<file path="src/rtl/irq_mux.sv">
// irq_mux: shares one PIC irq input among eight peripheral interrupt sources.
// Source events latch into STATUS (edge or level per source). ENABLE gates
// which pending sources may win arbitration. A winner gets a one-cycle irq
// pulse, and the block then holds until software writes End-Of-Interrupt.
//
// Register map (relative to IRQ_MUX_ADDRESS):
//   +0 ENABLE (R/W)   +1 STATUS (R, W1C)   +2 EDGE (R/W, 1 = rising edge)
//   +3 ACTIVE (R: {busy, 4'b0, active_id}; any write = EOI)
//
// Ports:
//   clk, reset        - clock, synchronous active-high reset
//   din, address      - I/O write data and address
//   w_en, r_en        - write / read strobes
//   dout              - registered read data
//   src               - peripheral interrupt sources
//   irq               - single-cycle request pulse to the PIC
//   active_id         - index of the source fired / in service
//   busy              - high while firing or in service
//
// Build option: define IRQ_MUX_RR_EN for round-robin arbitration; otherwise
// fixed priority (lowest index wins) and no pointer register exists.

module irq_mux #(
  parameter logic [7:0] IRQ_MUX_ADDRESS = 8'h00
) (
  input  logic       clk,
  input  logic       reset,
  input  logic [7:0] din,
  input  logic [7:0] address,
  input  logic       w_en,
  input  logic       r_en,
  output logic [7:0] dout,
  input  logic [7:0] src,
  output logic       irq,
  output logic [2:0] active_id,
  output logic       busy
);

  localparam int unsigned NUM_SRC = 8;
  localparam int unsigned ID_W    = 3;

  localparam logic [7:0] ADDR_ENABLE = IRQ_MUX_ADDRESS;
  localparam logic [7:0] ADDR_STATUS = 8'(IRQ_MUX_ADDRESS + 8'd1);
  localparam logic [7:0] ADDR_EDGE   = 8'(IRQ_MUX_ADDRESS + 8'd2);
  localparam logic [7:0] ADDR_ACTIVE = 8'(IRQ_MUX_ADDRESS + 8'd3);

  typedef enum logic [1:0] {
    S_IDLE    = 2'd0,
    S_FIRE    = 2'd1,
    S_SERVICE = 2'd2
  } state_t;

  state_t               state;
  logic [NUM_SRC-1:0]   enable;
  logic [NUM_SRC-1:0]   status;
  logic [NUM_SRC-1:0]   edge_sel;
  logic [NUM_SRC-1:0]   src_prev;

  logic [NUM_SRC-1:0]   pending;
  logic                 has_pending;
  logic [ID_W-1:0]      winner;
  logic                 eoi;
  logic [NUM_SRC-1:0]   set_mask;
  logic [NUM_SRC-1:0]   clr_mask;
  logic [NUM_SRC-1:0]   status_next;
  logic [7:0]           rd_data;

  assign pending     = status & enable;
  assign has_pending = |pending;
  assign eoi         = w_en && (address == ADDR_ACTIVE);

  // Edge sources set on a rising transition, level sources every high cycle
  assign set_mask = (edge_sel & src & ~src_prev) | (~edge_sel & src);

  // W1C write plus EOI clear of the serviced source; EOI only counts in SERVICE
  always_comb begin
    clr_mask = '0;
    if (w_en && (address == ADDR_STATUS)) begin
      clr_mask = din;
    end
    if (eoi && (state == S_SERVICE)) begin
      clr_mask = clr_mask | (NUM_SRC'(1) << active_id);
    end
  end

  // Set has priority over any clear in the same cycle
  assign status_next = (status & ~clr_mask) | set_mask;

`ifdef IRQ_MUX_RR_EN
  logic [ID_W-1:0] rr_ptr;

  // Round-robin: search from the slot after the last grant, wrapping 7 -> 0
  always_comb begin
    logic [ID_W-1:0] idx;
    logic            found;
    winner = '0;
    found  = 1'b0;
    idx    = '0;
    for (int i = 1; i <= NUM_SRC; i++) begin
      idx = ID_W'(rr_ptr + ID_W'(i));
      if (!found && pending[idx]) begin
        winner = idx;
        found  = 1'b1;
      end
    end
  end

  // Pointer follows the winner on each grant
  always_ff @(posedge clk) begin
    if (reset) begin
      rr_ptr <= ID_W'(NUM_SRC - 1);
    end else if ((state == S_IDLE) && has_pending) begin
      rr_ptr <= winner;
    end
  end
`else
  // Fixed priority: scanning downward leaves the lowest pending index
  always_comb begin
    winner = '0;
    for (int i = NUM_SRC - 1; i >= 0; i--) begin
      if (pending[i]) begin
        winner = ID_W'(i);
      end
    end
  end
`endif

  // Read data mux; unmapped addresses return zero
  always_comb begin
    rd_data = 8'h00;
    if (address == ADDR_ENABLE) begin
      rd_data = enable;
    end else if (address == ADDR_STATUS) begin
      rd_data = status;
    end else if (address == ADDR_EDGE) begin
      rd_data = edge_sel;
    end else if (address == ADDR_ACTIVE) begin
      rd_data = {busy, 4'b0000, active_id};
    end
  end

  // Registers, read port and arbitration FSM
  always_ff @(posedge clk) begin
    if (reset) begin
      state     <= S_IDLE;
      enable    <= '0;
      status    <= '0;
      edge_sel  <= '0;
      src_prev  <= '1;
      dout      <= 8'h00;
      irq       <= 1'b0;
      active_id <= '0;
      busy      <= 1'b0;
    end else begin
      src_prev <= src;
      status   <= status_next;

      if (w_en && (address == ADDR_ENABLE)) begin
        enable <= din;
      end
      if (w_en && (address == ADDR_EDGE)) begin
        edge_sel <= din;
      end
      if (r_en) begin
        dout <= rd_data;
      end

      case (state)
        S_IDLE: begin
          if (has_pending) begin
            active_id <= winner;
            irq       <= 1'b1;
            busy      <= 1'b1;
            state     <= S_FIRE;
          end
        end
        S_FIRE: begin
          irq   <= 1'b0;
          state <= S_SERVICE;
        end
        S_SERVICE: begin
          if (eoi) begin
            busy  <= 1'b0;
            state <= S_IDLE;
          end
        end
        default: begin
          irq   <= 1'b0;
          busy  <= 1'b0;
          state <= S_IDLE;
        end
      endcase
    end
  end

endmodule

</file>
<file path="config.mk">
export PLATFORM = asap7
export DESIGN_NAME = irq_mux
export DESIGN_NICKNAME = d
export VERILOG_FILES = /design/src/rtl/irq_mux.sv
export SDC_FILE = /design/constraint.sdc
export NUM_CORES = 1
export LEC_CHECK = 0
export ABC_CLOCK_PERIOD_IN_PS = 270
export BUFFER_PORTS_ARGS = -buffer_cell BUFx2_ASAP7_75t_R
export CAP_MARGIN = 10
export CORE_UTILIZATION = 35
export CORNER = TC
export DETAILED_ROUTE_END_ITERATION = 7
export PLACE_DENSITY = 0.65
export SLEW_MARGIN = 5
export SYNTH_ARGS = -nofsm -noshare
export SYNTH_HDL_FRONTEND = slang
export SYNTH_SLANG_ARGS = --single-unit
export TNS_END_PERCENT = 20
</file>
<file path="constraint.sdc">
# times in ps, capacitances in fF
create_clock -name clk -period 270 [get_ports clk]
set_input_delay 54 -clock clk [delete_from_list [all_inputs] [get_ports clk]]
set_output_delay 54 -clock clk [all_outputs]
set_load 3 [all_outputs]
</file>
# Word level (Yosys, flattened, before mapping)
# Index checks and enable logic that the tools add are counted.
# totals
latch_bits,0
output_inout_bits,13
elab_cells,63
mem_bits_rw,0
in_bits,28
ff_bits,47
memories,0
rom_bits,0
# op_classes
order_cmp,0
n_reduce_logical,12
n_eq_ne,7
addsub,0
shift,1
n_mul,0
div,0
n_mux,21
bitwise_logic,13
# ops
operator,count
$mux 8,6
$and 8x8->8,5
$mux 3,8
$not 8->8,3
$or 8x8->8,3
$eq 8x2->1 const B,2
$eq 8x1->1 const B,1
$logic_not 8->1,1
$reduce_or 8->1,1
$shl 1x3->8 const A,1
$pmux 2 s3,1
$reduce_and 2->1,3
$logic_and 1x1->1,5
$mux 2,2
$ne 2x2->1 const B,2
$pmux 1 s3,1
$reduce_and 3->1,1
$eq 2x1->1 const B,1
$eq 2x2->1 const B,1
$logic_not 2->1,1
$mux 1,2
$not 1->1,2
$pmux 1 s2,1

# Logic depth before layout (Yosys ltp)
# Gate-level depths: netlist of the first run.
# depth
word_depth,9
depth_mapped,6
depth_no_buf,4

# Worst setup path before layout of the first run
# OpenSTA, ideal clock, no wires.
# synth_timing
path_type,input to register
from,input port address[7]
to,register enable[5]
path_stages,6
setup_ps,20.1
t_required_ps,249.9
t_arrival_ps,237.7
setup_slack_ps,12.2
path_cell_list,OR4x1 -> OR5x1 -> BUFx6f -> BUFx12f -> NAND2x1 -> OA211x2
# synth_between
elab_chain_cells,2
# synth_lines
element,line,rtl
from (decl),29,"input logic [7:0] address,"
$logic_not 8->1,158,if (w_en && (address == ADDR_ENABLE)) begin
$logic_and 1x1->1,158,
to (signal assigned),159,enable <= din;
to (decl),54,logic [NUM_SRC-1:0] enable;
# No other way between the ends.
# A chain may end at the register's enable or synchronous reset.

# Worst setup path after layout of the first run
# layout_timing
from,register active_id[1]
to,output port active_id[1]
# layout_rtl
element,line,rtl
from (decl),35,"output logic [2:0] active_id,"
from (signal assigned),171,active_id <= winner;
# No word-level cell between the ends.

==> impl_metrics.tcl, run 1 <==
set metrics [dict create \
    power.net_switching_uw 96.8 \
    routedWlPerCell_um 1.90 \
    synth_warnings 1 \
    status "finished clean" \
    syn_nets 298 \
    layout.filler_cells 479 \
    ys_ff_latch 47 \
    share_clk_of_total_power 0.348 \
    wl_um 727 \
    finish.net_count 337 \
    hpwl_um 552 \
    cp_launch_type "flip-flop" \
    portBuffers 40 \
    ant_nets 0 \
    cts_sinks 47 \
    final_period_minus_worst_setup_slack_ps 263 \
    areaGrowthSynthToFinish_pct 15.4 \
    final_max_slew_viol_count 0 \
    global_route.usage.total 0.0619 \
    worst_ep_required_time_ps 216 \
    power.share.combinational 0.109 \
    fin_crit_sh 0.974 \
    top_level_ports 41 \
    drc 0 \
    syn_inst 270 \
    worst_slew_margin_rel 0.789 \
    clock_skew_ps 5.80 \
    worst-path-max-fanout 7 \
    max_cap_viol_count 0 \
    detailedRoute.firstIterationViolations 57 \
    p_int_uw 293 \
    holdCritStartpoint "src[5]" \
    m2_length_um 325 \
    wl_m3_um 316 \
    core_area_um2 97.1 \
    floorplan.die_area_um2 145 \
    power-per-cell-area_nw_per_um2 9580 \
    clkTransAtPathRegs_ps 47 \
    cts_hold_buf 0 \
    row_cnt 36 \
    hold_path.class "in -> reg" \
    criticalPathCategory "reg -> out" \
    antennaDiodeCount 0 \
    die_h_um 12.0 \
    synth_flop_cell "DFFHQNx1_ASAP7_75t_R" \
    syn-cell-area_um2 35.3 \
    critical_path.reg2reg.startpoint "status[5]$_SDFF_PP0_" \
    power.sequential.fraction 0.543 \
    grt_first_pass_wirelength_mm 1.18 \
    final_design_area_no_fill_um2 40.7 \
    cts_root_buf "BUFx2_ASAP7_75t_R" \
    post-synth-top-area-fraction 0.389 \
    finalHoldViolations 0 \
    gp_routability_congestion 0.589 \
    setup_violations 0 \
    post_dp_cell_area_um2 39.7 \
    vias_per_cell 6.80 \
    cp-startpoint "active_id[1]$_SDFFE_PP0P_" \
    mostFrequentLayoutCell "DFFHQNx1_ASAP7_75t_R" \
    syn_avg_cell_area_um2 0.131 \
    synth.distinct_cells 30 \
    dr_wl_m4_um 72 \
    cts_inserted_buffers 5 \
    layout-drive-gt1-share 0.423 \
    tritoncts "done" \
    timing.setup.tns_ps 0 \
    critPathCaptureType "output port" \
    route.vias.total 2596 \
    swShare 0.248 \
    cts_repair_resize_count 0 \
    finalPower_uw 390 \
    clk_path_buf_depth 2 \
    leakage_uw 0.0359 \
    grt.overflow.total 0 \
    synth-seq-area-share 0.389 \
    mostFrequentLayoutCells "DFFHQNx1_ASAP7_75t_R (46), BUFx2_ASAP7_75t_R (45), NAND2x1_ASAP7_75t_R (33), OA211x2_ASAP7_75t_R (33), INVx1_ASAP7_75t_R (31)" \
    synth.largest_area_cell "DFFHQNx1_ASAP7_75t_R" \
    cts_setup_buffers 0 \
    ys_async_sr_fraction 0 \
    first_pass_iters 4 \
    grt_max_degree 29 \
    crit_arrival_ps 209 \
    htree_levels 2 \
    rsz0062_at_grt "no" \
    fmax_ghz 3.80 \
    grt_pass1_vias 2407 \
    max_slew.worst_pin.slew_ps 67.4 \
    synthTopCellsByArea "DFFHQNx1_ASAP7_75t_R (39%), OA211x2_ASAP7_75t_R (11%), NAND2x1_ASAP7_75t_R (8.2%)" \
    die_w_um 12.0 \
    worstSkewPairLatency_ps 58 \
    initial_utilization 0.363 \
    worst_ir_drop_vdd_mv 4.53 \
]
-- power by group through the flow --
stage          logic [uW]  clock network, uW  registers [uW]
6_report             42.6                136             211
5_1_grt              45.2                141             212
4_1_cts              42.8                137             211
3_5_place_dp         42.7                  0             221
3_3_place_gp         42.3                  0             221
2_1_floorplan        29.9                  0             220
-- area by class of cell --
| type | instances | area (um^2) | share of cell area |
|---|---|---|---|
| Tap cell | 72 | 2.10 | 0.0516 |
| Sequential cell | 47 | 13.7 | 0.337 |
| Timing Repair Buffer | 49 | 3.88 | 0.0953 |
| Clock inverter | 1 | 0.102 | 0.00251 |
| Multi-Input combinational cell | 175 | 18.6 | 0.458 |
| Clock buffer | 7 | 0.919 | 0.0226 |
| Inverter | 31 | 1.36 | 0.0333 |
-- worst max-delay path, stage by stage, from the launching register on --
cell                  delay [ps]
DFFHQNx1_ASAP7_75t_R          82
INVx1_ASAP7_75t_R             36
BUFx2_ASAP7_75t_R             32
-- cells in the mapped netlist (all sizes together) (6+ instances only) --
library cell  number
AOI221             6
AO21              11
NOR2               8
NAND2             33
OA21              12
OR2               14
OA211             33
OR3                7
OAI21              9
BUF               17
DFFHQN            47
OR4                8
AND2               7
INV               31
-- metrics by stage --
stage / hold slack, ps / instances / utilization / worst slack, ps
floorplan: 61.4 / 270 / - / 12.2
detailed placement: 62.9 / 374 / 0.408 / 8.10
global route: 11.0 / 382 / 0.419 / 0.977
finish: 13.0 / 382 / 0.419 / 6.98
global placement: 62.8 / 374 / 0.408 / 10.5
CTS: 12.6 / 382 / 0.419 / 7.42
-- final timing paths --
path,endpoint,slack [ps],cells past startpoint
max,active_id[1],7,2
min,src_prev[5]$_SDFF_PP1_,13,2
max reg2reg,active_id[0]$_SDFFE_PP0P_,44,4
min reg2reg,dout[3]$_SDFFE_PP0P_,61,2
-- cells by family after synthesis --
logic type / Yosys count / synth area share
buffers and inverters: 48 / 0.0831
AO/OA/AOI/OAI: 82 / 0.285
flip-flops: 47 / 0.389
AND/OR/NAND/NOR: 93 / 0.244
-- state kept, by name, indices dropped and copies added (netlist names) --
name,count
dout,8
edge_sel,8
enable,8
src_prev,8
status,8
active_id,3
state,2
busy,1
irq,1
-- metal layers --
layer,part of all wire,GRT usage
M2,0.45,0.160
M5,0.018,0.0107
M3,0.43,0.112
M4,0.099,0.0198
M7,0,0
M6,0,0
Note: power is estimated with default switching activity, not from simulation.
==> run 2: changes to the inputs <==
- ABC_CLOCK_PERIOD_IN_PS: 270 -> 240
- PLACE_DENSITY: 0.65 -> 0.56
- clock period: 270 -> 240 ps (I/O delays scaled with it)
==> run 2 against run 1 <==
  * Hold slack worse by 5.2 ps
  * Via count is 1.8% higher
  * Flip-flop and latch count stayed put
  * Critical path type unchanged
==> impl_metrics.tcl, run 2 (synthesis gave the netlist of run 1 again) <==
set metrics [dict create \
    status "finished clean" \
    tritoncts "done" \
    final_max_slew_viol_count 0 \
    worst_slew_margin_rel 0.778 \
    crit_arrival_ps 181 \
    grt_pass1_vias 2379 \
    worst-path-max-fanout 5 \
    mostFrequentLayoutCells "DFFHQNx1_ASAP7_75t_R (46), BUFx2_ASAP7_75t_R (45), NAND2x1_ASAP7_75t_R (33), OA211x2_ASAP7_75t_R (33), INVx1_ASAP7_75t_R (30)" \
    antennaDiodeCount 0 \
    multi_input_comb_area_um2 18.6 \
    wl_um 746 \
    htree_levels 2 \
    worstSkewPairLatency_ps 57 \
    setup_ws_ps 11.0 \
    cp_launch_type "flip-flop" \
    worst_path_dominant_cell_family "flip-flops" \
    power-per-cell-area_nw_per_um2 10600 \
    global_route.usage.total 0.0628 \
    drc 0 \
    row_cnt 36 \
    worstSetupPathDepth 2 \
    clock_skew_ps 5.33 \
    detailedRoute.firstIterationViolations 53 \
    vias_per_cell 6.64 \
    grt.overflow.total 0 \
    floorplan.die_area_um2 145 \
    final-instance-count-excl-fill 398 \
    core_area_um2 97.1 \
    route.vias.total 2643 \
    fin_crit_sh 0.954 \
    cts_hold_buf 0 \
    timing.reg2reg.worst_path_depth 4 \
    first_pass_iters 3 \
    criticalPathCategory "reg -> out" \
    areaGrowthSynthToFinish_pct 19.8 \
    dr_wl_m4_um 67 \
    finalPower_uw 447 \
    dp.cells 386 \
    die_h_um 12.0 \
    fmax_ghz 4.37 \
    timing.reg2reg.setup_slack_ps 27 \
    critPathCaptureType "output port" \
    die_w_um 12.0 \
    crit_path_max_incr_delay_ps 78 \
    leakage_uw 0.0393 \
    mostFrequentLayoutCell "DFFHQNx1_ASAP7_75t_R" \
    clk_path_buf_depth 2 \
    worst_ep_required_time_ps 192 \
    ff_latch_area_um2 13.7 \
    cts_inserted_buffers 5 \
    max_slew.worst_pin.slew_ps 71.0 \
    worst_ir_drop_vdd_mv 3.64 \
    layout-drive-gt1-share 0.454 \
    worst_r2r_endpoint "active_id[0]$_SDFFE_PP0P_" \
    m2_length_um 329 \
    route.top_layer_used "M5" \
    crit_end "active_id[2]" \
    rsz0062_at_grt "no" \
    finish.net_count 353 \
    routedWlPerCell_um 1.87 \
    hpwl_um 584 \
    grt_first_pass_wirelength_mm 1.17 \
    max_cap_viol_count 0 \
    setup_violations 0 \
    top_level_ports 41 \
    finalHoldViolations 0 \
    final_period_minus_worst_setup_slack_ps 229 \
    sequence_of_cells_on_the_critical_path "INVx2, BUFx2" \
    wl_m3_um 328 \
    dp_worst_setup_slack_ps -8.28 \
    cts_root_buf "BUFx2_ASAP7_75t_R" \
    clkTransAtPathRegs_ps 43 \
    critical_path.reg2reg.startpoint "status[4]$_SDFF_PP0_" \
    grt_max_degree 29 \
    layout.filler_cells 528 \
    hold_path.class "in -> reg" \
    worstPathBufferInverterCount 2 \
    portBuffers 40 \
    crit_path_top_delay_cell "DFFHQNx2_ASAP7_75t_R" \
    initial_utilization 0.363 \
    gp_routability_congestion 0.580 \
    ant_nets 0 \
    cp-startpoint "active_id[2]$_SDFFE_PP0P_" \
    cts_sinks 47 \
]
==> run 2: changes by cell type in the layout (fill, tap and decap cells not counted) <==
cell | previous run | this run
BUFx10_ASAP7_75t_R | 0 | 1
BUFx4f_ASAP7_75t_R | 1 | 0
BUFx6f_ASAP7_75t_R | 3 | 4
BUFx3_ASAP7_75t_R | 6 | 22
INVx1_ASAP7_75t_R | 31 | 30
INVx2_ASAP7_75t_R | 0 | 1
INVx5_ASAP7_75t_R | 1 | 0
==> run 2: layout make-up <==
class                      instances  area share
inverter                          31      0.0324
sequential                        47       0.325
tap                               72      0.0497
multi-input combinational        175       0.441
clock buffer                       8      0.0255
timing repair buffer              65       0.127
==> run 2: worst reg2reg max path, delay by kind of cell, from the launching register on <==
| kind | cells | stage delay (ps) |
|---|---|---|
| compound gates | 4 | 145 |
| flops | 1 | 70 |
==> run 2: repair_timing <==
item	in CTS	in global routing
setup endpoints to repair	2	2
setup buffers	1	3
resized for setup	1	2
==> run 2: report_power, final <==
part,internal (uW),switching [uW]
Sequential,234,3.93
Clock,83.9,75.5
Combinational,24.6,25.7
Total,342,105
==> run 2: per-layer routing <==
layer / track usage / vias to the layer above
M7: 0 / -
M4: 0.0225 / 21
M1: - / 1075
M2: 0.149 / 1397
M5: 0.0168 / 0
M6: 0 / 0
M3: 0.118 / 150
==> run 2: how the worst min path moves through the flow <==
stage | startpoint | to | slack, ps | cells past startpoint
final | src[3] | src_prev[3]$_SDFF_PP1_ | 8 | 2
after CTS | src[5] | src_prev[5]$_SDFF_PP1_ | 6 | 2
after global placement | dout[3]$_SDFFE_PP0P_ | dout[3]$_SDFFE_PP0P_ | 63 | 2
after global routing | src[5] | src_prev[5]$_SDFF_PP1_ | 3 | 2
after floorplan | src[0] | status[0]$_SDFF_PP0_ | 58 | 2
after detailed placement | dout[4]$_SDFFE_PP0P_ | dout[4]$_SDFFE_PP0P_ | 64 | 2
==> run 2: per-stage QoR <==
| stage | util | hold slack [ps] | instance area, um^2 | TNS (ps) |
|---|---|---|---|---|
| CTS | 0.432 | 6.06 | 41.9 | 0 |
| finish | 0.435 | 7.81 | 42.2 | 0 |
| global placement | 0.420 | 63.0 | 40.8 | -103 |
| global route | 0.435 | 3.09 | 42.2 | 0 |
| floorplan | - | 58.2 | 35.3 | -16.5 |
| detailed placement | 0.420 | 63.7 | 40.8 | -122 |
==> run 3: changes to the inputs <==
- BUFFER_PORTS_ARGS: -buffer_cell BUFx2_ASAP7_75t_R -> not set
- CORE_UTILIZATION: 35 -> 28
- DONT_BUFFER_PORTS: not set -> 1
- GPL_ROUTABILITY_DRIVEN: not set -> 0
- PLACE_DENSITY: 0.56 -> 0.44
==> run 3 against run 2 <==
  * Final cell count down 4.3%
  * First-iteration DRC count grew 45%
  * Non-clock buffer count fell by 27
==> impl_metrics.tcl, run 3 (synthesis gave the netlist of run 1 again) <==
set metrics [dict create \
    areaGrowthSynthToFinish_pct 14.1 \
    antennaDiodeCount 0 \
    floorplan.die_area_um2 175 \
    cts_inserted_buffers 5 \
    layout.filler_cells 602 \
    critPathCaptureType "output port" \
    drc 0 \
    fmax_ghz 4.45 \
    leakage_uw 0.0356 \
    final_design_area_no_fill_um2 40.2 \
    hold_path.class "in -> reg" \
    portBuffers 0 \
    top_level_ports 41 \
    vias_per_cell 6.82 \
    first_pass_iters 4 \
    clkTransAtPathRegs_ps 27 \
    clock_skew_ps 3.21 \
    layout-drive-gt1-share 0.405 \
    final_period_minus_worst_setup_slack_ps 225 \
    die_w_um 13.2 \
    initial_utilization 0.285 \
    cts_root_buf "BUFx4_ASAP7_75t_R" \
    grt.overflow.total 0 \
    fin_crit_sh 0.937 \
    status "finished clean" \
    max_slew.worst_pin.slew_ps 84.6 \
    cts_sinks 47 \
    dr_wl_m4_um 72 \
    finalHoldViolations 0 \
    cp_launch_type "flip-flop" \
    die_h_um 13.2 \
    tritoncts "done" \
    multi_input_comb_area_um2 18.6 \
    routedWlPerCell_um 2.20 \
    power-per-cell-area_nw_per_um2 10400 \
    wl_um 837 \
    grt_pass1_vias 2286 \
    mostFrequentLayoutCells "DFFHQNx1_ASAP7_75t_R (46), NAND2x1_ASAP7_75t_R (33), OA211x2_ASAP7_75t_R (33), INVx1_ASAP7_75t_R (30), BUFx2_ASAP7_75t_R (20)" \
    mostFrequentLayoutCell "DFFHQNx1_ASAP7_75t_R" \
    detailedRoute.firstIterationViolations 77 \
    criticalPathCategory "reg -> out" \
    worst_ir_drop_vdd_mv 4.36 \
    row_cnt 41 \
    max_cap_viol_count 0 \
    clk_path_buf_depth 2 \
    htree_levels 2 \
    grt_max_degree 31 \
    post_dp_cell_area_um2 37.7 \
    grt_first_pass_wirelength_mm 1.26 \
    worst-path-max-fanout 6 \
    crit_arrival_ps 177 \
    worstPathBufferInverterCount 2 \
    wl_m3_um 375 \
    worstSkewPairLatency_ps 58 \
    rsz0062_at_grt "no" \
    m2_length_um 372 \
    crit_path_top_delay_cell "DFFHQNx1_ASAP7_75t_R" \
    crit_path_max_incr_delay_ps 73 \
    global_route.usage.total 0.0578 \
    worst_ep_required_time_ps 192 \
    hpwl_um 612 \
    setup_violations 0 \
    core_area_um2 124 \
    worst_slew_margin_rel 0.736 \
    route.vias.total 2599 \
    finish.net_count 326 \
    hold_ws_ps 2.46 \
    finalPower_uw 420 \
    ant_nets 0 \
    sequence_of_cells_on_the_critical_path "INVx2, BUFx3" \
    ff_latch_area_um2 13.7 \
    worst_path_dominant_cell_family "flip-flops" \
    final_max_slew_viol_count 0 \
]
==> run 3: worst register-to-register path, stage by stage (launching register included) <==
cell                  delay, ps
DFFHQNx1_ASAP7_75t_R         76
INVx1_ASAP7_75t_R            29
AND5x1_ASAP7_75t_R           45
AO21x1_ASAP7_75t_R           23
AOI221x1_ASAP7_75t_R         17
BUFx2_ASAP7_75t_R            25
==> run 3: final cells by class <==
cell class              instances  area share
clock inverters                 1     0.00181
clock buffers                   7      0.0207
repair buffers                 38      0.0798
inverters                      31      0.0341
well taps                      82      0.0595
flip-flops and latches         47       0.341
multi-input cells             175       0.463
==> run 3: timing repair <==
item	in CTS	in global routing
gates resized for setup	1	1
setup buffers	1	0
setup endpoints to repair	1	1
gates cloned	0	0
hold buffers	11	9
hold endpoints to repair	19	17
==> run 3: metal layers <==
| layer | global-route usage | share of wire | vias up |
|---|---|---|---|
| M2 | 0.144 | 0.44 | 1414 |
| M7 | 0 | 0 | - |
| M6 | 0 | 0 | 0 |
| M3 | 0.104 | 0.45 | 145 |
| M5 | 0.0131 | 0.020 | 0 |
| M1 | - | - | 1021 |
| M4 | 0.0244 | 0.086 | 19 |
==> run 3: path summary, 6_finish.rpt <==
check	start	to	slack, ps	depth (start not counted)
max	active_id[2]$_SDFFE_PP0P_	active_id[2]	15	2
min	din[1]	enable[1]$_SDFFE_PP0P_	2	1
max reg2reg	state[1]$_SDFFE_PP0P_	status[0]$_SDFF_PP0_	23	5
min reg2reg	dout[5]$_SDFFE_PP0P_	dout[5]$_SDFFE_PP0P_	63	2
==> run 3: power by group <==
group	total, uW	internal (uW)	switching (uW)	leakage (uW)
Sequential	238	234	3.95	0.0105
Clock	141	64.6	76.4	0.00112
Combinational	40.9	21.2	19.6	0.0240
Total	420	320	100	0.0356
==> run 3: through the flow <==
step / TNS, ps / utilization / setup WS (ps) / cells
after floorplan: -16.5 / - / -4.53 / 270
after global placement: 0 / 0.305 / 0.0902 / 352
after detailed placement: -4.04 / 0.305 / -1.21 / 352
after CTS: 0 / 0.320 / 6.93 / 372
after global routing: 0 / 0.325 / 5.90 / 381
final: 0 / 0.325 / 15.1 / 381
